Note: the PDK is modified. The flow below ran on ASAP7 with modified .lib files, in which the cells' delays, pin capacitances and power were randomly rescaled. The results are therefore not those of the original ASAP7. The other PDK files (.lef, .gds, wire RC) are unchanged.

===== config.mk =====
export PLATFORM = asap7
export DESIGN_NAME = div_seq_ctrl
export DESIGN_NICKNAME = d
export VERILOG_FILES = /design/src/rtl/div_seq_ctrl.sv
export SDC_FILE = /design/constraint.sdc
export NUM_CORES = 1
export LEC_CHECK = 0
export BUFFER_PORTS_ARGS = -buffer_cell BUFx2_ASAP7_75t_R
export CAP_MARGIN = 40
export CORE_MARGIN = 1.5
export CORE_UTILIZATION = 50
export CORNER = TC
export CTS_CLUSTER_SIZE = 40
export DETAILED_ROUTE_END_ITERATION = 16
export GPL_ROUTABILITY_DRIVEN = 1
export HOLD_SLACK_MARGIN = 6.0
export PLACE_DENSITY_LB_ADDON = 0.25
export SETUP_SLACK_MARGIN = 10.0
export SYNTH_ARGS = -nofsm -noshare
export SYNTH_HDL_FRONTEND = slang
export SYNTH_SLANG_ARGS = --single-unit
export TC_NLDM_LIB_FILES = /design/modified/asap7sc7p5t_AO_RVT_TT_nldm_211120.lib /design/modified/asap7sc7p5t_INVBUF_RVT_TT_nldm_220122.lib /design/modified/asap7sc7p5t_OA_RVT_TT_nldm_211120.lib /design/modified/asap7sc7p5t_SIMPLE_RVT_TT_nldm_211120.lib /design/modified/asap7sc7p5t_SEQ_RVT_TT_nldm_220123.lib

===== constraint.sdc =====
# times in ps, capacitances in fF
create_clock -name clk -period 1220 [get_ports clk]
set_clock_uncertainty 10 [all_clocks]
set_input_delay 61 -clock clk [delete_from_list [all_inputs] [get_ports clk]]
set_output_delay 61 -clock clk [all_outputs]
set_load 0.5 [all_outputs]

===== src/rtl/div_seq_ctrl.sv =====
// Sequential restoring divider for RISC-V DIV/DIVU/REM/REMU with pipeline stall control.
// Optional macro DIV_EARLY_OUT_EN: divide-by-zero and signed overflow skip the iterations.
module div_seq_ctrl #(
  parameter int XLEN = 32
) (
  input  logic            clk,
  input  logic            rst_n,
  input  logic            start,
  input  logic [2:0]      funct3,
  input  logic [XLEN-1:0] A,
  input  logic [XLEN-1:0] B,
  input  logic            flush,
  output logic            stall,
  output logic            busy,
  output logic            done,
  output logic [XLEN-1:0] result
);

  typedef enum logic [1:0] {S_IDLE = 2'd0, S_BUSY = 2'd1, S_DONE = 2'd2} state_e;

  localparam logic [XLEN-1:0] ALL_ONES  = {XLEN{1'b1}};
  localparam logic [XLEN-1:0] ALL_ZEROS = {XLEN{1'b0}};
  localparam logic [5:0]      LAST_STEP = 6'(XLEN - 1);

  state_e          state_q, state_d;
  logic [5:0]      cnt_q, cnt_d;
  logic [XLEN-1:0] a_q, a_d, b_q, b_d, quo_q, quo_d, rem_q, rem_d;
  logic [XLEN-1:0] result_q, result_d;
  logic            is_rem_q, is_rem_d, q_neg_q, q_neg_d, r_neg_q, r_neg_d;
  logic            div0_q, div0_d, busy_q, busy_d, done_q, done_d;

  logic            a_neg_s, b_neg_s, accept_s, div0_s;
  logic [XLEN-1:0] a_mag_s, b_mag_s, quo_step_s, rem_step_s, res_fin_s;
  logic [XLEN:0]   rem_shift_s, diff_s;

  assign a_neg_s  = ~funct3[0] & A[XLEN-1];
  assign b_neg_s  = ~funct3[0] & B[XLEN-1];
  assign a_mag_s  = a_neg_s ? (ALL_ZEROS - A) : A;
  assign b_mag_s  = b_neg_s ? (ALL_ZEROS - B) : B;
  assign div0_s   = (B == ALL_ZEROS);
  // Flush kills an issuing op before it is accepted, so that cycle is not frozen.
  assign accept_s = (state_q == S_IDLE) & start & funct3[2] & ~flush;

`ifdef DIV_EARLY_OUT_EN
  logic            ovf_s;
  logic [XLEN-1:0] special_res_s;
  assign ovf_s = ~funct3[0] & (A == {1'b1, {(XLEN-1){1'b0}}}) & (B == ALL_ONES);
  assign special_res_s = div0_s ? (funct3[1] ? A : ALL_ONES)
                                : (funct3[1] ? ALL_ZEROS : {1'b1, {(XLEN-1){1'b0}}});
`endif

  // One restoring step on the magnitudes, plus sign fix-up of the final step.
  always_comb begin
    rem_shift_s = {rem_q, quo_q[XLEN-1]};
    diff_s      = rem_shift_s - {1'b0, b_q};
    if (diff_s[XLEN]) begin
      rem_step_s = rem_shift_s[XLEN-1:0];
      quo_step_s = {quo_q[XLEN-2:0], 1'b0};
    end else begin
      rem_step_s = diff_s[XLEN-1:0];
      quo_step_s = {quo_q[XLEN-2:0], 1'b1};
    end
    // Magnitude division by zero would give a negated quotient for negative A.
    if (div0_q) begin
      res_fin_s = is_rem_q ? a_q : ALL_ONES;
    end else if (is_rem_q) begin
      res_fin_s = r_neg_q ? (ALL_ZEROS - rem_step_s) : rem_step_s;
    end else begin
      res_fin_s = q_neg_q ? (ALL_ZEROS - quo_step_s) : quo_step_s;
    end
  end

  // Next-state logic for the FSM and the datapath registers.
  always_comb begin
    state_d  = state_q;
    cnt_d    = cnt_q;
    a_d      = a_q;
    b_d      = b_q;
    quo_d    = quo_q;
    rem_d    = rem_q;
    is_rem_d = is_rem_q;
    q_neg_d  = q_neg_q;
    r_neg_d  = r_neg_q;
    div0_d   = div0_q;
    result_d = result_q;
    case (state_q)
      S_IDLE: begin
        if (accept_s) begin
          a_d      = A;
          b_d      = b_mag_s;
          quo_d    = a_mag_s;
          rem_d    = ALL_ZEROS;
          cnt_d    = 6'd0;
          is_rem_d = funct3[1];
          q_neg_d  = a_neg_s ^ b_neg_s;
          r_neg_d  = a_neg_s;
          div0_d   = div0_s;
          state_d  = S_BUSY;
`ifdef DIV_EARLY_OUT_EN
          if (div0_s || ovf_s) begin
            state_d  = S_DONE;
            result_d = special_res_s;
          end else begin
            state_d  = S_BUSY;
          end
`endif
        end else begin
          state_d = S_IDLE;
        end
      end
      S_BUSY: begin
        if (flush) begin
          state_d = S_IDLE;
        end else begin
          quo_d = quo_step_s;
          rem_d = rem_step_s;
          cnt_d = cnt_q + 6'd1;
          if (cnt_q == LAST_STEP) begin
            state_d  = S_DONE;
            result_d = res_fin_s;
          end else begin
            state_d  = S_BUSY;
          end
        end
      end
      S_DONE:  state_d = S_IDLE;
      default: state_d = S_IDLE;
    endcase
    busy_d = (state_d != S_IDLE);
    done_d = (state_d == S_DONE);
  end

  // State and output registers.
  always_ff @(posedge clk or negedge rst_n) begin
    if (!rst_n) begin
      state_q  <= S_IDLE;
      cnt_q    <= 6'd0;
      a_q      <= ALL_ZEROS;
      b_q      <= ALL_ZEROS;
      quo_q    <= ALL_ZEROS;
      rem_q    <= ALL_ZEROS;
      is_rem_q <= 1'b0;
      q_neg_q  <= 1'b0;
      r_neg_q  <= 1'b0;
      div0_q   <= 1'b0;
      result_q <= ALL_ZEROS;
      busy_q   <= 1'b0;
      done_q   <= 1'b0;
    end else begin
      state_q  <= state_d;
      cnt_q    <= cnt_d;
      a_q      <= a_d;
      b_q      <= b_d;
      quo_q    <= quo_d;
      rem_q    <= rem_d;
      is_rem_q <= is_rem_d;
      q_neg_q  <= q_neg_d;
      r_neg_q  <= r_neg_d;
      div0_q   <= div0_d;
      result_q <= result_d;
      busy_q   <= busy_d;
      done_q   <= done_d;
    end
  end

  assign stall  = accept_s | (state_q == S_BUSY);
  assign busy   = busy_q;
  assign done   = done_q;
  assign result = result_q;

endmodule


===== asap7_excerpts/config.mk =====
# Some lines of asap7/config.mk
# A value set with ?= is a default, which the design's own settings replace.
export DONT_USE_CELLS          = *x1p*_ASAP7* *xp*_ASAP7*
export DONT_USE_CELLS          += SDF* ICG*
export IO_PLACER_H             ?= M4
export IO_PLACER_V             ?= M5
export MIN_ROUTING_LAYER       ?= M2
export MIN_CLK_ROUTING_LAYER   ?= M4
export MAX_ROUTING_LAYER       ?= M7

===== asap7_excerpts/tech.lef =====
# Some lines of asap7/lef/asap7_tech_1x_201209.lef
LAYER M1
  TYPE ROUTING ;
  DIRECTION VERTICAL ;
  PITCH 0.036 ;
  WIDTH 0.018 ;
END M1
LAYER M2
  TYPE ROUTING ;
  DIRECTION HORIZONTAL ;
  WIDTH 0.018 ;
  PITCH 0.045 0.036 ;
END M2
LAYER M3
  TYPE ROUTING ;
  DIRECTION VERTICAL ;
  PITCH 0.036 ;
  WIDTH 0.018 ;
END M3
LAYER M4
  TYPE ROUTING ;
  DIRECTION HORIZONTAL ;
  PITCH 0.048 ;
  WIDTH 0.024 ;
END M4
LAYER M5
  TYPE ROUTING ;
  DIRECTION VERTICAL ;
  PITCH 0.048 ;
  WIDTH 0.024 ;
END M5
LAYER M6
  TYPE ROUTING ;
  DIRECTION HORIZONTAL ;
  PITCH 0.064 ;
  WIDTH 0.032 ;
END M6
LAYER M7
  TYPE ROUTING ;
  DIRECTION VERTICAL ;
  PITCH 0.064 ;
  WIDTH 0.032 ;
  TYPE ROUTING ;
  DIRECTION VERTICAL ;
END M7
# Some lines of asap7/lef/asap7sc7p5t_28_R_1x_220121a.lef
SITE asap7sc7p5t
  CLASS CORE ;
  SIZE 0.054 BY 0.270 ;
END asap7sc7p5t

===== asap7_excerpts/setRC.tcl =====
# Some lines of asap7/setRC.tcl
# Resistance in kohm and capacitance in fF, per um of wire. Final timing uses extracted values instead.
set_layer_rc -layer M2 -resistance 4.62311E-02 -capacitance 1.84542E-01
set_layer_rc -layer M3 -resistance 3.63251E-02 -capacitance 1.53955E-01
set_layer_rc -layer M4 -resistance 2.03083E-02 -capacitance 1.89434E-01
set_layer_rc -layer M5 -resistance 1.93005E-02 -capacitance 1.71593E-01
set_layer_rc -layer M6 -resistance 1.18619E-02 -capacitance 1.76146E-01
set_layer_rc -layer M7 -resistance 1.25311E-02 -capacitance 1.47030E-01
set_wire_rc -signal -resistance 3.23151E-02 -capacitance 1.73323E-01
set_wire_rc -clock -resistance 5.13971E-02 -capacitance 1.44549E-01

===== asap7_excerpts/modified/cells.lib =====
/* modified .lib (not the original values) */
/* Excerpt of the modified library that the flow read. Cells: for some kinds of gate, the type with
   the most total area after synthesis of run 1. It also covers part of the worst setup path after
   synthesis of run 1. Delay tables are given for some arcs of that path, cut to the rows and
   columns near its slews and loads. Of an arc's conditions, only those that set its delay on the
   path are kept. The other tables are samples, cut to their first index points. Units and nominal
   conditions, the same in each file, are given once. Other cells, attributes and tables are
   omitted. */
/* /design/modified/asap7sc7p5t_AO_RVT_TT_nldm_211120.lib (modified) */
library (asap7sc7p5t_AO_RVT_TT_nldm_211120) {
  delay_model : table_lookup;
  capacitive_load_unit (1,ff);
  leakage_power_unit : "1pW";
  time_unit : "1ps";
  voltage_unit : "1V";
  input_threshold_pct_fall : 50;
  input_threshold_pct_rise : 50;
  nom_voltage : 0.7;
  output_threshold_pct_fall : 50;
  output_threshold_pct_rise : 50;
  slew_lower_threshold_pct_fall : 10;
  slew_lower_threshold_pct_rise : 10;
  slew_upper_threshold_pct_fall : 90;
  slew_upper_threshold_pct_rise : 90;
  lu_table_template (delay_template_7x7_x1) {
    variable_1 : input_net_transition;
    variable_2 : total_output_net_capacitance;
  }
  power_lut_template (power_template_7x7_x1) {
    variable_1 : input_transition_time;
    variable_2 : total_output_net_capacitance;
  }
  cell (AO21x1_ASAP7_75t_R) {
    area : 0.08748;
    leakage_power () {
      value : 63.0932;
    }
    pin (Y) {
      direction : output;
      function : "(A1 * A2) + (B)";
      max_capacitance : 46.08;
      internal_power () {
        related_pin : "B";
        when : "(!A1 * !A2)";
        rise_power (power_template_7x7_x1) {
          index_1 ("5, 10, 20");
          index_2 ("0.72, 1.44, 2.88");
          values ( \
            "0.0990506, 0.103023, 0.106276", \
            "0.0949738, 0.0987223, 0.102094", \
            "0.0909793, 0.0941385, 0.098394" \
          );
        }
      }
    }
    pin (A1) {
      direction : input;
      capacitance : 0.594947;
    }
    pin (A2) {
      direction : input;
      capacitance : 0.609921;
    }
    pin (B) {
      direction : input;
      capacitance : 0.610689;
    }
  }
  cell (AOI211x1_ASAP7_75t_R) {
    area : 0.17496;
    pin (Y) {
      direction : output;
      function : "(!A1 * !B * !C) + (!A2 * !B * !C)";
      max_capacitance : 46.08;
      timing () {
        related_pin : "A1";
        timing_sense : negative_unate;
        timing_type : combinational;
        cell_rise (delay_template_7x7_x1) {
          index_1 ("10, 20, 40");
          index_2 ("2.88, 5.76, 11.52");
          values ( \
            "21.4537, 34.6052, 60.8775", \
            "23.2137, 36.3719, 62.6579", \
            "26.4297, 39.6205, 65.8867" \
          );
        }
      }
    }
    pin (A1) {
      direction : input;
      capacitance : 0.878847;
    }
    pin (A2) {
      direction : input;
      capacitance : 0.968412;
    }
    pin (B) {
      direction : input;
      capacitance : 0.942319;
    }
    pin (C) {
      direction : input;
      capacitance : 1.03168;
    }
  }
}
/* /design/modified/asap7sc7p5t_INVBUF_RVT_TT_nldm_220122.lib (modified) */
library (asap7sc7p5t_INVBUF_RVT_TT_nldm_211120) {
  lu_table_template (delay_template_7x7_x1) {
    variable_1 : input_net_transition;
    variable_2 : total_output_net_capacitance;
  }
  cell (BUFx2_ASAP7_75t_R) {
    area : 0.0729;
    leakage_power () {
      value : 130.969;
    }
    pin (Y) {
      direction : output;
      function : "A";
      max_capacitance : 92.16;
    }
    pin (A) {
      direction : input;
      capacitance : 0.480851;
    }
  }
  cell (BUFx3_ASAP7_75t_R) {
    area : 0.08748;
    pin (Y) {
      direction : output;
      function : "A";
      max_capacitance : 92.16;
      timing () {
        related_pin : "A";
        timing_sense : positive_unate;
        timing_type : combinational;
        cell_fall (delay_template_7x7_x1) {
          index_1 ("10, 20, 40");
          index_2 ("5.76, 11.52");
          values ( \
            "22.8642, 29.1364", \
            "26.2944, 32.4075", \
            "32.3528, 38.6484" \
          );
        }
      }
    }
    pin (A) {
      direction : input;
      capacitance : 0.566631;
    }
  }
  cell (INVx1_ASAP7_75t_R) {
    area : 0.04374;
    leakage_power () {
      value : 49.1124;
    }
    pin (Y) {
      direction : output;
      function : "!A";
      max_capacitance : 46.08;
      timing () {
        related_pin : "A";
        timing_sense : negative_unate;
        timing_type : combinational;
        cell_rise (delay_template_7x7_x1) {
          index_1 ("10, 20, 40");
          index_2 ("0.72, 1.44, 2.88");
          values ( \
            "9.39531, 12.5452, 18.6979", \
            "12.5207, 16.4901, 22.8578", \
            "16.9451, 22.3545, 30.495" \
          );
        }
      }
    }
    pin (A) {
      direction : input;
      capacitance : 0.762511;
    }
  }
}
/* /design/modified/asap7sc7p5t_OA_RVT_TT_nldm_211120.lib (modified) */
library (asap7sc7p5t_OA_RVT_TT_nldm_211120) {
  lu_table_template (delay_template_7x7_x1) {
    variable_1 : input_net_transition;
    variable_2 : total_output_net_capacitance;
  }
  cell (OA21x2_ASAP7_75t_R) {
    area : 0.10206;
    leakage_power () {
      value : 136.923;
    }
    pin (Y) {
      direction : output;
      function : "(A1 * B) + (A2 * B)";
      max_capacitance : 92.16;
    }
    pin (A1) {
      direction : input;
      capacitance : 0.599059;
    }
    pin (A2) {
      direction : input;
      capacitance : 0.631682;
    }
    pin (B) {
      direction : input;
      capacitance : 0.618466;
    }
  }
  cell (OAI22x1_ASAP7_75t_R) {
    area : 0.1458;
    pin (Y) {
      direction : output;
      function : "(!A1 * !A2) + (!B1 * !B2)";
      max_capacitance : 46.08;
      timing () {
        related_pin : "B1";
        timing_sense : negative_unate;
        timing_type : combinational;
        when : "(A1 * A2 * !B2)";
        cell_rise (delay_template_7x7_x1) {
          index_1 ("10, 20, 40");
          index_2 ("0.72, 1.44");
          values ( \
            "14.4424, 17.4871", \
            "17.1966, 20.3117", \
            "21.4775, 25.162" \
          );
        }
      }
    }
    pin (A1) {
      direction : input;
      capacitance : 1.15589;
    }
    pin (A2) {
      direction : input;
      capacitance : 1.30486;
    }
    pin (B1) {
      direction : input;
      capacitance : 1.05705;
    }
    pin (B2) {
      direction : input;
      capacitance : 1.21153;
    }
  }
}
/* /design/modified/asap7sc7p5t_SIMPLE_RVT_TT_nldm_211120.lib (modified) */
library (asap7sc7p5t_SIMPLE_RVT_TT_nldm_211120) {
  lu_table_template (delay_template_7x7_x1) {
    variable_1 : input_net_transition;
    variable_2 : total_output_net_capacitance;
  }
  power_lut_template (power_template_7x7_x1) {
    variable_1 : input_transition_time;
    variable_2 : total_output_net_capacitance;
  }
  cell (AND2x2_ASAP7_75t_R) {
    area : 0.08748;
    pin (Y) {
      direction : output;
      function : "(A * B)";
      max_capacitance : 92.16;
      timing () {
        related_pin : "A";
        timing_sense : positive_unate;
        timing_type : combinational;
        cell_rise (delay_template_7x7_x1) {
          index_1 ("20, 40");
          index_2 ("1.44, 2.88, 5.76");
          values ( \
            "26.4204, 30.5257, 37.7013", \
            "30.7898, 34.9637, 42.247" \
          );
        }
      }
    }
    pin (A) {
      direction : input;
      capacitance : 0.526825;
    }
    pin (B) {
      direction : input;
      capacitance : 0.573691;
    }
  }
  cell (AND3x1_ASAP7_75t_R) {
    area : 0.08748;
    leakage_power () {
      value : 89.6764;
    }
    pin (Y) {
      direction : output;
      function : "(A * B * C)";
      max_capacitance : 46.08;
    }
    pin (A) {
      direction : input;
      capacitance : 0.642833;
    }
    pin (B) {
      direction : input;
      capacitance : 0.602786;
    }
    pin (C) {
      direction : input;
      capacitance : 0.601996;
    }
  }
  cell (FAx1_ASAP7_75t_R) {
    area : 0.20412;
    pin (CON) {
      direction : output;
      function : "(!A * !B) + (!A * !CI) + (!B * !CI)";
      max_capacitance : 46.08;
      timing () {
        related_pin : "CI";
        timing_sense : negative_unate;
        timing_type : combinational;
        when : "(A * !B)";
        cell_fall (delay_template_7x7_x1) {
          index_1 ("10, 20, 40");
          index_2 ("1.44, 2.88");
          values ( \
            "17.0576, 24.1945", \
            "19.7192, 26.9366", \
            "25.2271, 32.4392" \
          );
        }
      }
    }
    pin (SN) {
      direction : output;
      function : "(A * B * !CI) + (A * !B * CI) + (!A * B * CI) + (!A * !B * !CI)";
      max_capacitance : 46.08;
    }
    pin (A) {
      direction : input;
      capacitance : 1.77215;
    }
    pin (B) {
      direction : input;
      capacitance : 1.93681;
    }
    pin (CI) {
      direction : input;
      capacitance : 1.44963;
    }
  }
  cell (MAJx2_ASAP7_75t_R) {
    area : 0.13122;
    leakage_power () {
      value : 125.85;
    }
    pin (Y) {
      direction : output;
      function : "(A * B) + (A * C) + (B * C)";
      max_capacitance : 92.16;
    }
    pin (A) {
      direction : input;
      capacitance : 0.579689;
    }
    pin (B) {
      direction : input;
      capacitance : 1.09388;
    }
    pin (C) {
      direction : input;
      capacitance : 0.93024;
    }
  }
  cell (NAND2x1_ASAP7_75t_R) {
    area : 0.08748;
    leakage_power () {
      value : 48.3548;
    }
    pin (Y) {
      direction : output;
      function : "(!A) + (!B)";
      max_capacitance : 46.08;
    }
    pin (A) {
      direction : input;
      capacitance : 0.81195;
    }
    pin (B) {
      direction : input;
      capacitance : 0.812071;
    }
  }
  cell (NAND3x1_ASAP7_75t_R) {
    area : 0.16038;
    pin (Y) {
      direction : output;
      function : "(!A) + (!B) + (!C)";
      max_capacitance : 46.08;
      timing () {
        related_pin : "C";
        timing_sense : negative_unate;
        timing_type : combinational;
        cell_rise (delay_template_7x7_x1) {
          index_1 ("10, 20");
          index_2 ("1.44, 2.88");
          values ( \
            "13.9294, 18.249", \
            "16.5266, 20.8998" \
          );
        }
      }
    }
    pin (A) {
      direction : input;
      capacitance : 1.06074;
    }
    pin (B) {
      direction : input;
      capacitance : 1.03347;
    }
    pin (C) {
      direction : input;
      capacitance : 0.99056;
    }
  }
  cell (NOR2x1_ASAP7_75t_R) {
    area : 0.08748;
    leakage_power () {
      value : 59.0852;
    }
    pin (Y) {
      direction : output;
      function : "(!A * !B)";
      max_capacitance : 46.08;
      timing () {
        related_pin : "A";
        timing_sense : negative_unate;
        timing_type : combinational;
        cell_rise (delay_template_7x7_x1) {
          index_1 ("5, 10");
          index_2 ("0.72, 1.44");
          values ( \
            "6.07748, 7.91469", \
            "7.06208, 8.91379" \
          );
        }
      }
    }
    pin (A) {
      direction : input;
      capacitance : 1.11151;
    }
    pin (B) {
      direction : input;
      capacitance : 1.12907;
    }
  }
  cell (OR3x1_ASAP7_75t_R) {
    area : 0.08748;
    leakage_power () {
      value : 65.1991;
    }
    pin (Y) {
      direction : output;
      function : "(A) + (B) + (C)";
      max_capacitance : 46.08;
      timing () {
        related_pin : "C";
        timing_sense : positive_unate;
        timing_type : combinational;
        cell_fall (delay_template_7x7_x1) {
          index_1 ("10, 20");
          index_2 ("0.72, 1.44");
          values ( \
            "22.387, 25.1565", \
            "23.9951, 26.7608" \
          );
        }
      }
    }
    pin (A) {
      direction : input;
      capacitance : 0.609254;
    }
    pin (B) {
      direction : input;
      capacitance : 0.569654;
    }
    pin (C) {
      direction : input;
      capacitance : 0.569948;
    }
  }
  cell (TIEHIx1_ASAP7_75t_R) {
    area : 0.04374;
    leakage_power () {
      value : 0.640088;
    }
    pin (H) {
      direction : output;
      function : "1";
    }
  }
  cell (XNOR2x2_ASAP7_75t_R) {
    area : 0.16038;
    leakage_power () {
      value : 158.48;
    }
    pin (Y) {
      direction : output;
      function : "(A * B) + (!A * !B)";
      max_capacitance : 92.16;
      timing () {
        related_pin : "B";
        timing_sense : negative_unate;
        timing_type : combinational;
        when : "!A";
        cell_fall (delay_template_7x7_x1) {
          index_1 ("5, 10, 20, 40, 80");
          index_2 ("1.44, 2.88, 5.76");
          values ( \
            "34.1295, 37.7838, 43.7251", \
            "35.6131, 39.2336, 45.1802", \
            "38.2382, 41.883, 47.8217", \
            "42.1618, 45.8018, 51.7357", \
            "47.7911, 51.4048, 57.3205" \
          );
        }
      }
      internal_power () {
        related_pin : "B";
        when : "!A";
        rise_power (power_template_7x7_x1) {
          index_1 ("5, 10");
          index_2 ("1.44, 2.88, 5.76");
          values ( \
            "0.347681, 0.353246, 0.358714", \
            "0.34487, 0.350204, 0.355472" \
          );
        }
      }
    }
    pin (A) {
      direction : input;
      capacitance : 0.953202;
    }
    pin (B) {
      direction : input;
      capacitance : 0.921541;
    }
  }
}
/* /design/modified/asap7sc7p5t_SEQ_RVT_TT_nldm_220123.lib (modified) */
library (asap7sc7p5t_SEQ_RVT_TT_nldm_220123) {
  lu_table_template (delay_template_7x7) {
    variable_1 : input_net_transition;
    variable_2 : total_output_net_capacitance;
  }
  power_lut_template (passive_power_template_7x1) {
    variable_1 : input_transition_time;
  }
  cell (DFFASRHQNx1_ASAP7_75t_R) {
    area : 0.37908;
    leakage_power () {
      value : 288.555;
    }
    pin (QN) {
      direction : output;
      function : "IQN";
      max_capacitance : 46.08;
      timing () {
        related_pin : "CLK";
        timing_sense : non_unate;
        timing_type : rising_edge;
        cell_fall (delay_template_7x7) {
          index_1 ("5, 10");
          index_2 ("1.44, 2.88");
          values ( \
            "41.8558, 48.3956", \
            "43.0977, 49.6407" \
          );
        }
      }
    }
    pin (CLK) {
      direction : input;
      capacitance : 0.481415;
      internal_power () {
        when : "(!D * !RESETN * !SETN * !QN)";
        rise_power (passive_power_template_7x1) {
          index_1 ("5, 10");
          values ( \
            "0.152198, 0.150542" \
          );
        }
      }
    }
    pin (D) {
      direction : input;
      capacitance : 0.584146;
    }
    pin (RESETN) {
      direction : input;
      capacitance : 0.769382;
    }
    pin (SETN) {
      direction : input;
      capacitance : 1.12263;
    }
    ff (IQN,IQNN) {
      clear : "!SETN";
      clocked_on : "CLK";
      next_state : "!D";
      preset : "!RESETN";
    }
  }
}

The following results are with the modified .lib, not the original.
Cells and area after synthesis of run 1, for the excerpt's cell types
{"cell": "DFFASRHQNx1", "n": 173, "area_um2": 65.581}
{"cell": "XNOR2x2", "n": 109, "area_um2": 17.481}
{"cell": "AO21x1", "n": 184, "area_um2": 16.096}
{"cell": "OA21x2", "n": 92, "area_um2": 9.390}
{"cell": "AND3x1", "n": 97, "area_um2": 8.486}
{"cell": "AND2x2", "n": 91, "area_um2": 7.961}
{"cell": "OR3x1", "n": 83, "area_um2": 7.261}
{"cell": "NAND2x1", "n": 81, "area_um2": 7.086}
{"cell": "BUFx2", "n": 97, "area_um2": 7.071}
{"cell": "INVx1", "n": 133, "area_um2": 5.817}
{"cell": "NOR2x1", "n": 47, "area_um2": 4.112}
{"cell": "OAI22x1", "n": 28, "area_um2": 4.082}
{"cell": "MAJx2", "n": 18, "area_um2": 2.362}
{"cell": "NAND3x1", "n": 8, "area_um2": 1.283}
{"cell": "AOI211x1", "n": 7, "area_um2": 1.225}
{"cell": "BUFx3", "n": 6, "area_um2": 0.525}
{"cell": "FAx1", "n": 1, "area_um2": 0.204}
{"cell": "TIEHIx1", "n": 1, "area_um2": 0.044}
{"cell": "other types (30)", "n": 376, "area_um2": 48.581}
{"cell": "all cells", "n": 1632, "area_um2": 214.647}

Worst setup path after synthesis of run 1, arc by arc
No wires, ideal clock.
{"block": "synth_launch", "path_kind": "register to register", "launch_clk_at_ps": 0.0}
{"cell": "DFFASRHQNx1", "arc": "CLK->QN", "edges": "rise->fall", "input_transition_ps": 0.0, "output_load_fF": 1.90, "arc_delay_ps": 42.7}
{"cell": "INVx1", "arc": "A->Y", "edges": "fall->rise", "input_transition_ps": 22.4, "output_load_fF": 2.41, "arc_delay_ps": 21.6}
{"cell": "AND2x2", "arc": "A->Y", "edges": "rise->rise", "input_transition_ps": 28.0, "output_load_fF": 1.45, "arc_delay_ps": 28.2}
{"cell": "FAx1", "arc": "CI->CON", "edges": "rise->fall", "input_transition_ps": 14.0, "output_load_fF": 1.75, "arc_delay_ps": 19.7}
{"cell": "MAJx2", "arc": "C->Y", "edges": "fall->fall", "input_transition_ps": 32.3, "output_load_fF": 0.93, "arc_delay_ps": 28.5}
{"cell": "MAJx2", "arc": "C->Y", "edges": "fall->fall", "input_transition_ps": 9.3, "output_load_fF": 3.27, "arc_delay_ps": 27.9}
{"cell": "AO221x1", "arc": "B1->Y", "edges": "fall->fall", "input_transition_ps": 15.8, "output_load_fF": 3.17, "arc_delay_ps": 31.8}
{"cell": "AO21x2", "arc": "A1->Y", "edges": "fall->fall", "input_transition_ps": 22.2, "output_load_fF": 5.35, "arc_delay_ps": 30.1}
{"cell": "AOI211x1", "arc": "A1->Y", "edges": "fall->rise", "input_transition_ps": 19.0, "output_load_fF": 5.42, "arc_delay_ps": 34.7}
{"cell": "XNOR2x2", "arc": "B->Y", "edges": "rise->fall", "input_transition_ps": 61.9, "output_load_fF": 4.00, "arc_delay_ps": 51.2}
{"cell": "BUFx3", "arc": "A->Y", "edges": "fall->fall", "input_transition_ps": 21.3, "output_load_fF": 6.37, "arc_delay_ps": 27.3}
{"cell": "BUFx3", "arc": "A->Y", "edges": "fall->fall", "input_transition_ps": 17.8, "output_load_fF": 7.01, "arc_delay_ps": 26.9}
{"cell": "OR3x1", "arc": "C->Y", "edges": "fall->fall", "input_transition_ps": 19.0, "output_load_fF": 0.94, "arc_delay_ps": 24.7}
{"cell": "NAND3x1", "arc": "C->Y", "edges": "fall->rise", "input_transition_ps": 10.6, "output_load_fF": 2.31, "arc_delay_ps": 16.7}
{"cell": "AND3x1", "arc": "C->Y", "edges": "rise->rise", "input_transition_ps": 24.1, "output_load_fF": 4.94, "arc_delay_ps": 51.6}
{"cell": "AO31x2", "arc": "A2->Y", "edges": "rise->rise", "input_transition_ps": 55.0, "output_load_fF": 0.92, "arc_delay_ps": 23.2}
{"cell": "XNOR2x2", "arc": "B->Y", "edges": "rise->fall", "input_transition_ps": 9.3, "output_load_fF": 0.63, "arc_delay_ps": 33.4}
{"cell": "OA21x2", "arc": "A2->Y", "edges": "fall->fall", "input_transition_ps": 9.3, "output_load_fF": 1.06, "arc_delay_ps": 25.7}
{"cell": "OAI22x1", "arc": "B1->Y", "edges": "fall->rise", "input_transition_ps": 11.1, "output_load_fF": 0.58, "arc_delay_ps": 14.2}
{"block": "synth_path_end", "arrival_ps": 560.0, "t_required_ps": 1190.8, "setup_slack_ps": 630.8}

The following results are with the modified .lib, not the original.
==> results of run 1 <==
## cells by family (layout without fill, tap and decap cells)
group                      after synthesis  after routing  share of synthesized area (%)
other                                    1            173                         0.0204
AOI/OAI and AO/OA                      520            520                           27.0
buffers and inverters                  244            365                           6.64
and+or+nand+nor                        506            506                           21.9
DFF                                    173            173                           30.6
xor gates and xnor gates               169            169                           12.7
adders and majority gates               19             19                           1.20
## cell usage after synthesis (10+ instances only)
library cell  instances
BUFx2                97
AO21x1              184
MAJx2                18
DFFASRHQNx1         173
AOI21x1              37
OR2x2                21
OA211x2              54
AND3x1               97
OAI21x1              34
AND5x1               10
AND4x1               25
XNOR2x1              11
XOR2x2               45
OA21x2               92
NAND2x1              81
INVx1               133
OAI22x1              28
AO221x1              25
AND2x2               91
NOR2x1               47
AO32x1               22
AO22x1               14
OR3x1                83
OR4x1                22
XNOR2x2             109
## layout make-up
class / instances / share of cell area (%)
tap: 152 / 1.85
clock inverter: 5 / 0.183
tie: 173 / 3.17
timing repair buffer: 196 / 6.37
multi-input combinational: 1214 / 56.4
sequential: 173 / 27.4
clock buffer: 27 / 2.06
inverter: 137 / 2.54
## through the flow
| stage | cell area (um2) | total power (uW) |
|---|---|---|
| CTS | 239 | 1030 |
| global route | 239 | 1070 |
| finish | 239 | 1040 |
| global placement | 227 | 888 |
| floorplan | 222 | 805 |
| detailed placement | 228 | 895 |
## final timing paths
path / from / to / slack (ps) / depth (start not counted)
max: b_q[0] / result[29] / 458 / 16
min: B[26] / b_q[27] / 13 / 4
max reg2reg: b_q[0] / result[29] / 458 / 16
min reg2reg: result[6] / result[6] / 34 / 1
max in group asynchronous: rst_n / a_q[0] / 985 / 4
min in group asynchronous: rst_n / result[23] / 25 / 3
## power by group
group          switching (uW)  internal, uW  leakage (uW)
logic                     424           310         0.105
clock network            68.5          57.7       0.00738
registers                64.9           111        0.0296
## sequential cells by signal, summed over array words and instances, names as in the netlist, 6 cells and up
register and count:
b_q 32, rem_q 32, result 32, cnt_q 6
quo_q 32, a_q 32
## critical path: stages, from the launching register on
cell and delay, ps:
DFFASRHQNx1 48, INVx1 25, AND2x2 30, FAx1 21, MAJx2 29, MAJx2 29, AO221x1 34, AO21x2 33
AOI211x1 69, XNOR2x2 110, AO221x2 52, AND5x2 67, AND3x1 66, AND5x1 58, AO21x1 20, XOR2x1 21
AO21x2 17
## per-layer routing
layer,GRT usage [%],vias up
M1,-,6140
M2,27.4,9526
M3,23.3,1198
M4,3.55,113
M5,2.11,4
M6,0,0
M7,0,-
==> results.md, run 1 <==
- Highest routed metal layer: M6
- Commonest non-fill, non-tap cell in the layout: BUFx2
- GRT Util Overall: 11.6%
- Final nets: 1,984
- Routed Antenna Nets: 0
- P_leak: 0.142 uW
- DR vias: 17,000
- GPL Wtd Cong: 0.652
- Most used DFF post-synth: DFFASRHQNx1
- Tcrit/Tclk final: 62.5%
- Area leader, netlist: DFFASRHQNx1
- CP Class: flip-flop to flip-flop
- Final setup margin: 458 ps
- Distinct cell type count after synthesis: 48
- Syn Std Cell Area: 215 um2
- Share of cells above drive strength 1: 35.9%
- Yosys warns: 1
- Slew HR: -4.82%
- Max-slew violations: 20
- DRT Wirelength: 5.47 mm
- First DRT Iteration DRCs: 444
- Clk buf depth: 2
- Most frequent cells in the layout: BUFx2, AO21x1, DFFASRHQNx1, TIEHIx1, INVx1
- Multi-input logic area: 135 um2
- Initial cell density of the core: 50.6%
- Pre-CTS setup slack: 470 ps
- Hold Slack: 13.1 ps
- Post-cts sizing count: 0
- ANT cells: 0
- Max Cap Violations: 0
- Setup_tns: 0 ps
- Post-Syn Area per Cell: 0.132 um2
- Clk sinks: 173
- Routed WL per cell: 2.63 um
- Power Density: 4340 mW/mm2
- Worst EP arrival: 823 ps
- Worst min path class: input port to flip-flop
- P&R area growth vs syn: 11.4%
- Worst EP required: 1281 ps
- CP max FO: 34
- Setup bufs post-CTS: 0
- Wl on M2: 2.05 mm
- CTS H-Tree Depth: 4
- DIE WIDTH: 23.7 um
- Routed M4 length: 621 um
- Area of the core: 424 um2
- Congestion Overflow GR: 0
- IO buf count: 105
- DRC: 0
- Vias per std cell: 8.18
- Status: complete, but fails checks
- Placement Rows: 76
- Largest net degree at the start of global routing: 108
- Die Height: 23.7 um
- Setup violations, final: 0
- Post-layout util: 56.3%
- Fillers: 2,274
- Final-report hold violation count: 0
- Area contributors post-synth: DFFASRHQNx1, XNOR2x2, AO21x1
- DRT Pass-1 Iters: 6
- DIE AREA: 563 um2
- CTS Hold Buffers Added: 72
- FF+latch count, synth: 173
- Worst setup EP type: flip-flop
- Finished Layout Cells: 2,077
- CTS tree: built
- Post-synth ARST share: 100%
- Min Tclk post-route: 762 ps
- Post-DP HPWL: 4.00 mm
- Worst skew pair latency: 86 ps
- Worst IR Drop VDD: 2.26 mV
- Top cell type's share of synthesized area: 30.6%
- Sequential area share after synthesis: 30.6%
- WL M3: 2.69 mm
- IO Count: 106
- Cells after Synth: 1,632
- Root Driver: BUFx4
- Reg clk slew, reported paths: 15 ps
- Vias in the first global route: 14,800
- Slew @ Worst Pin: 335 ps
- First-pass GRT wire length: 8.25 mm
- Cells after DPL: 1,968
- Violated checks: slew limit
- Worst setup SP type: flip-flop
- Cts bufs inserted: 17
- Storage cell area: 65.6 um2
- F_max: 1310 MHz
- RSZ-0062 raised after global routing: false
Power figures use the tool's default switching activity.
==> run 2, diff against run 1 <==
ABC_AREA = 1   (was unset)
clock period = 632 ps   (was 1220 ps; I/O delays follow)
The following results are with the modified .lib, not the original.
==> run 2 against run 1 <==
The flow now finishes without violations. Sequential power grew 92%. Combinational power grew to 3.0 times the previous value. Sequential share of layout area shrank 5.7 points. Maximum frequency grew 44%. Critical path depth grew 11. Critical endpoint is now result[25]. Largest power group unchanged.
==> results.md, run 2 <==
- Share of cells above drive strength 1: 22.1% (-14 points)
- Most used DFF post-synth: DFFASRHQNx1
- DIE WIDTH: 26.2 um (+11%)
- Slowest CP cell: DFFASRHQNx1
- CP most frequent cell: NAND2x1
- Sequential area share after synthesis: 24.3% (-6.3 points)
- Area leader, netlist: DFFASRHQNx1
- Cts bufs inserted: 17 (unchanged)
- Distinct cell type count after synthesis: 47 (-2.1%)
- P_leak: 0.158 uW (+11%)
- CP Class: flip-flop to flip-flop
- Die Height: 26.2 um (+11%)
- Storage cell area: 65.6 um2 (unchanged)
- Routed WL per cell: 2.37 um (-10%)
- Fillers: 2,868 (+26%)
- RSZ-0062 raised after global routing: false
- DRT Wirelength: 6.79 mm (+24%)
- Placement Rows: 85 (+12%)
- CTS H-Tree Depth: 4 (unchanged)
- DRT Pass-1 Iters: 6 (unchanged)
- Clk sinks: 173 (unchanged)
- Power Density: 9440 mW/mm2 (+120%)
- Congestion Overflow GR: 0 (unchanged)
- Worst setup EP type: flip-flop
- IO Count: 106 (unchanged)
- DRC: 0 (unchanged)
- CP bufs+invs: 3 (+2)
- Post-Syn Area per Cell: 0.116 um2 (-11%)
- Worst min path class: input port to flip-flop
- CP top delay family: simple AND/OR/NAND/NOR gates
- Max Cap Violations: 0 (unchanged)
- Worst IR Drop VDD: 5.99 mV (+160%)
- Reg clk slew, reported paths: 14 ps (about the same)
- Multi-input logic area: 180 um2 (+34%)
- Initial cell density of the core: 50.7% (+0.12 points)
- ANT cells: 0 (unchanged)
- F_max: 1890 MHz (+44%)
- Top cell type's share of synthesized area: 24.3% (-6.3 points)
- DR vias: 20,900 (+23%)
- CP max FO: 25 (-26%)
- P&R area growth vs syn: 11.6%
- Syn Std Cell Area: 270 um2 (+26%)
- Setup_tns: 0 ps (unchanged)
- Commonest non-fill, non-tap cell in the layout: NAND2x1
- Tcrit/Tclk final: 83.7% (+21 points)
- Yosys warns: 1 (unchanged)
- Most frequent cells in the layout: NAND2x1, NOR2x1, INVx1
- Status: complete, no violations
- Post-DP HPWL: 5.25 mm (+31%)
- Area of the core: 533 um2 (+26%)
- Vias in the first global route: 18,700 (+27%)
- First-pass GRT wire length: 10.3 mm (+25%)
- Clk buf depth: 2 (unchanged)
- GRT Util Overall: 11.7% (+0.14 points)
- Min Tclk post-route: 529 ps (-233 ps)
- Slew @ Worst Pin: 268 ps (-67.8 ps)
- IO buf count: 105 (unchanged)
- Final nets: 2,757 (+39%)
- CP max stage delay: 51 ps (-59 ps)
- Max-slew violations: 0 (-100%)
- Vias per std cell: 7.30 (-11%)
- Area contributors post-synth: DFFASRHQNx1, NAND2x1, NOR2x1
- Final-report hold violation count: 0 (unchanged)
- Post-synth ARST share: 100% (unchanged)
- DIE AREA: 689 um2 (+22%)
- Top-count cell post-synth: NAND2x1
- Cells after Synth: 2,320 (+42%)
- Largest net degree at the start of global routing: 100 (-7.4%)
- FF+latch count, synth: 173 (unchanged)
- CTS tree: built
- Worst skew pair latency: 77 ps (-9 ps)
- Routed Antenna Nets: 0 (unchanged)
- Setup violations, final: 0 (unchanged)
- Root Driver: BUFx8
- First DRT Iteration DRCs: 353 (-20%)
- Worst setup SP type: flip-flop
- GPL Wtd Cong: 0.617 (-5.4%)
- Post-layout util: 56.6% (+0.26 points)
- Worst EP arrival: 578 ps (-245 ps)
- Worst EP required: 681 ps (-600 ps)
- Synth cell count leaders: NAND2x1, NOR2x1, INVx1
- Slew HR: 16.4% (+21 points)
==> run 2: per-layer routing <==
| layer | vias up | wire length [um] | GRT usage (%) |
|---|---|---|---|
| M1 | 7923 | - | - |
| M2 | 11500 | 2500 | 27.7 |
| M3 | 1371 | 3390 | 24.1 |
| M4 | 145 | 755 | 2.80 |
| M5 | 0 | 146 | 2.22 |
| M6 | 0 | 0 | 0 |
| M7 | - | 0 | 0 |
==> run 2: report_power, final <==
part,leakage (uW),total (uW),internal (uW),switching [uW]
Combinational,0.119,2220,626,1590
Clock,0.00963,292,135,157
Sequential,0.0297,338,212,126
Total,0.158,2850,973,1870
==> run 2: cell families after synthesis <==
group | count (synthesis) | share of synthesized area (%)
xor+xnor | 102 | 6.12
compound gates | 488 | 18.8
simple gates | 1128 | 41.5
flops | 173 | 24.3
fa+ha+maj | 7 | 0.367
other cells | 1 | 0.0162
buf+inv | 421 | 8.92
==> run 2: stage by stage <==
step / worst slack, ps / hold slack, ps / cells / instance area [um2] / total power (uW)
floorplan: 201 / 6.36 / 2492 / 278 / 2260
global route: 78.4 / 6.23 / 2868 / 302 / 2970
CTS: 107 / 6.20 / 2866 / 301 / 2830
detailed placement: 112 / 33.4 / 2665 / 282 / 2510
global placement: 121 / 33.4 / 2663 / 281 / 2490
finish: 103 / 9.46 / 2868 / 302 / 2850
==> run 2: cell type report <==
type	count	share of cell area, %
multi-input cells	1725	59.8
flip-flops and latches	173	21.7
repair buffers	294	7.48
inverters	301	4.42
tie cells	173	2.51
clock buffers	20	1.86
well taps	170	1.64
clock inverters	12	0.498
==> run 2: worst paths after layout <==
path,startpoint,to,slack (ps),cells after the start
worst max-delay path,b_q[0],result[25],103,27
worst min-delay path,A[20],a_q[20],9,4
worst max register to register,b_q[0],result[25],103,27
worst min register to register,quo_q[29],quo_q[29],40,1
max in group asynchronous,rst_n,b_q[13],500,5
min in group asynchronous,rst_n,a_q[4],14,5
==> run 2: what timing repair did <==
action,CTS,global route
hold endpoints to repair,117,13
setup buffers,0,0
resized for setup,0,0
hold buffers,169,1
==> run 2: worst reg2reg max path, delay by kind of cell, from the launching register on <==
family,cells,stage delay [ps]
compound gates,2,35
flops,1,51
simple gates,21,345
buf+inv,3,44
fa+ha+maj,1,28
==> run 3, diff against run 2 <==
clock period = 470 ps   (was 632 ps; I/O delays follow)
The following results are with the modified .lib, not the original.
==> run 3 against run 2 <==
Clock power rose by 33%. Design area grew 4.2%. Routed wire length rose by 5.4%. Register-to-register slack worse by 82 ps. Global-route usage up 0.61 points. Via count is 4.4% higher. Hold slack got worse by 1.9 ps. Critical endpoint is now result[13]. Worst setup slack got worse by 82 ps. Die area unchanged.
==> results.md, run 3 (synthesis results as in run 2) <==
- Setup_tns: 0 ps (unchanged)
- GPL Wtd Cong: 0.623 (+0.97%)
- Finished Layout Cells: 3,001 (+4.6%)
- Commonest non-fill, non-tap cell in the layout: NAND2x1
- Final nets: 2,895 (+5.0%)
- DIE AREA: 689 um2 (unchanged)
- Post-layout util: 59.0% (+2.4 points)
- P&R area growth vs syn: 16.4%
- CTS tree: built
- Wl on M2: 2.55 mm (+2.0%)
- Setup violations, final: 0 (unchanged)
- Die Height: 26.2 um (unchanged)
- Status: complete, no violations
- Cts bufs inserted: 17 (unchanged)
- Post-DP HPWL: 5.50 mm (+4.7%)
- Root Driver: BUFx8
- Hold Slack: 7.53 ps (-1.93 ps)
- Worst EP required: 517 ps (-164 ps)
- CP max stage delay: 43 ps (-9 ps)
- Worst setup EP type: flip-flop
- IO buf count: 105 (unchanged)
- CP max FO: 10 (-60%)
- Power Density: 12,900 mW/mm2 (+37%)
- DIE WIDTH: 26.2 um (unchanged)
- CP bufs+invs: 4 (+1)
- Clk buf depth: 2 (unchanged)
- F_max: 2230 MHz (+18%)
- First-pass GRT wire length: 10.7 mm (+4.2%)
- Reg clk slew, reported paths: 12 ps (-2 ps)
- IO Count: 106 (unchanged)
- Design area: 314 um2 (+4.2%)
- CP most frequent cell: NAND2x2
- Routed Antenna Nets: 0 (unchanged)
- Placement Rows: 85 (unchanged)
- CP top delay family: simple AND/OR/NAND/NOR gates
- Worst setup SP type: flip-flop
- Congestion Overflow GR: 0 (unchanged)
- Slowest CP cell: DFFASRHQNx1
- Clk sinks: 173 (unchanged)
- CP Class: flip-flop to flip-flop
- Largest net degree at the start of global routing: 68 (-32%)
- Slew HR: 31.3% (+15 points)
- Final-report hold violation count: 0 (unchanged)
- Initial cell density of the core: 50.7% (unchanged)
- Worst skew pair latency: 84 ps (+8 ps)
- Area of the core: 533 um2 (unchanged)
- Routed WL per cell: 2.38 um (+0.76%)
- Share of cells above drive strength 1: 26.2% (+4.1 points)
- Cells after DPL: 2,733 (+2.6%)
- ANT cells: 0 (unchanged)
- Worst EP arrival: 496 ps (-82 ps)
- Vias in the first global route: 19,400 (+3.3%)
- P_leak: 0.176 uW (+11%)
- Vias per std cell: 7.28 (-0.24%)
- DR vias: 21,800 (+4.4%)
- GRT Util Overall: 12.3% (+0.61 points)
- Max-slew violations: 0 (unchanged)
- Tcrit/Tclk final: 95.6% (+12 points)
- DRT Wirelength: 7.16 mm (+5.4%)
- Max Cap Violations: 0 (unchanged)
- Fillers: 2,928 (+2.1%)
- Worst min path class: input port to flip-flop
- First DRT Iteration DRCs: 404 (+14%)
- Slew @ Worst Pin: 220 ps (-47.6 ps)
- Most frequent cells in the layout: NAND2x1, NOR2x1, BUFx2
- CTS H-Tree Depth: 4 (unchanged)
- Worst IR Drop VDD: 6.66 mV (+11%)
- DRC: 0 (unchanged)
- Area after DPL: 288 um2 (+2.2%)
- WL M3: 3.62 mm (+6.7%)
- DRT Pass-1 Iters: 5 (-1)
- Routed M4 length: 842 um (+12%)
- Min Tclk post-route: 449 ps (-79.9 ps)
- RSZ-0062 raised after global routing: true
run 3: cell count changes in the layout (fill, tap and decap cells not counted), moves of 2 or more:
cell / previous run / this run
INVx5: 3 / 1
NAND2x2: 36 / 44
BUFx16f: 17 / 19
BUFx12f: 1 / 3
INVx4: 3 / 1
NAND2x1: 500 / 492
INVx1: 291 / 289
NOR2x2: 21 / 25
BUFx3: 12 / 92
BUFx2: 275 / 317
BUFx4f: 3 / 5
BUFx6f: 4 / 14
run 3: area by class of cell:
cell class	count	area [um2]	area share, %
Tap cell	170	4.96	1.58
Clock inverter	4	0.321	0.102
Timing Repair Buffer	429	34.7	11.0
Tie cell	173	7.57	2.41
Multi-Input combinational cell	1728	182	57.8
Clock buffer	23	6.33	2.01
Inverter	301	13.4	4.25
Sequential cell	173	65.6	20.9
run 3: worst min-delay path, stage by stage:
cell	delay [ps]
BUFx2	13
BUFx2	19
BUFx2	23
OAI21x1	11
AO32x1	15
run 3: repair_timing:
action,4_1_cts,5_1_grt
setup buffers,4,21
hold buffers,210,2
setup endpoints to repair,7,24
gates cloned,1,3
pin swaps,3,25
hold endpoints to repair,167,2
run 3: through the flow:
step	worst slack (ps)	total power (uW)
5_1_grt	3.43	4210
2_1_floorplan	39.0	3030
4_1_cts	10.8	3920
6_report	20.9	4060
3_5_place_dp	13.5	3470
3_3_place_gp	15.8	3440
run 3: power by group:
part | switching, uW | internal, uW
registers | 132 | 285
logic | 2270 | 981
clock network | 189 | 198
run 3: final timing paths:
check / start / endpoint / slack (ps) / cells past startpoint
max reg2reg: b_q[0] / result[13] / 21 / 25
min reg2reg: quo_q[29] / quo_q[29] / 39 / 1
max: b_q[0] / result[13] / 21 / 25
max in group asynchronous: rst_n / b_q[18] / 366 / 5
min: A[11] / quo_q[11] / 8 / 5
min in group asynchronous: rst_n / rem_q[5] / 12 / 5
run 3: metal layers:
| metal | track usage [%] | vias to the layer above | share of wire [%] |
|---|---|---|---|
| M1 | - | 8197 | - |
| M2 | 28.8 | 12000 | 36 |
| M3 | 25.6 | 1522 | 51 |
| M4 | 2.94 | 135 | 12 |
| M5 | 2.34 | 2 | 2.1 |
| M6 | 0 | 0 | 0 |
| M7 | 0 | - | 0 |
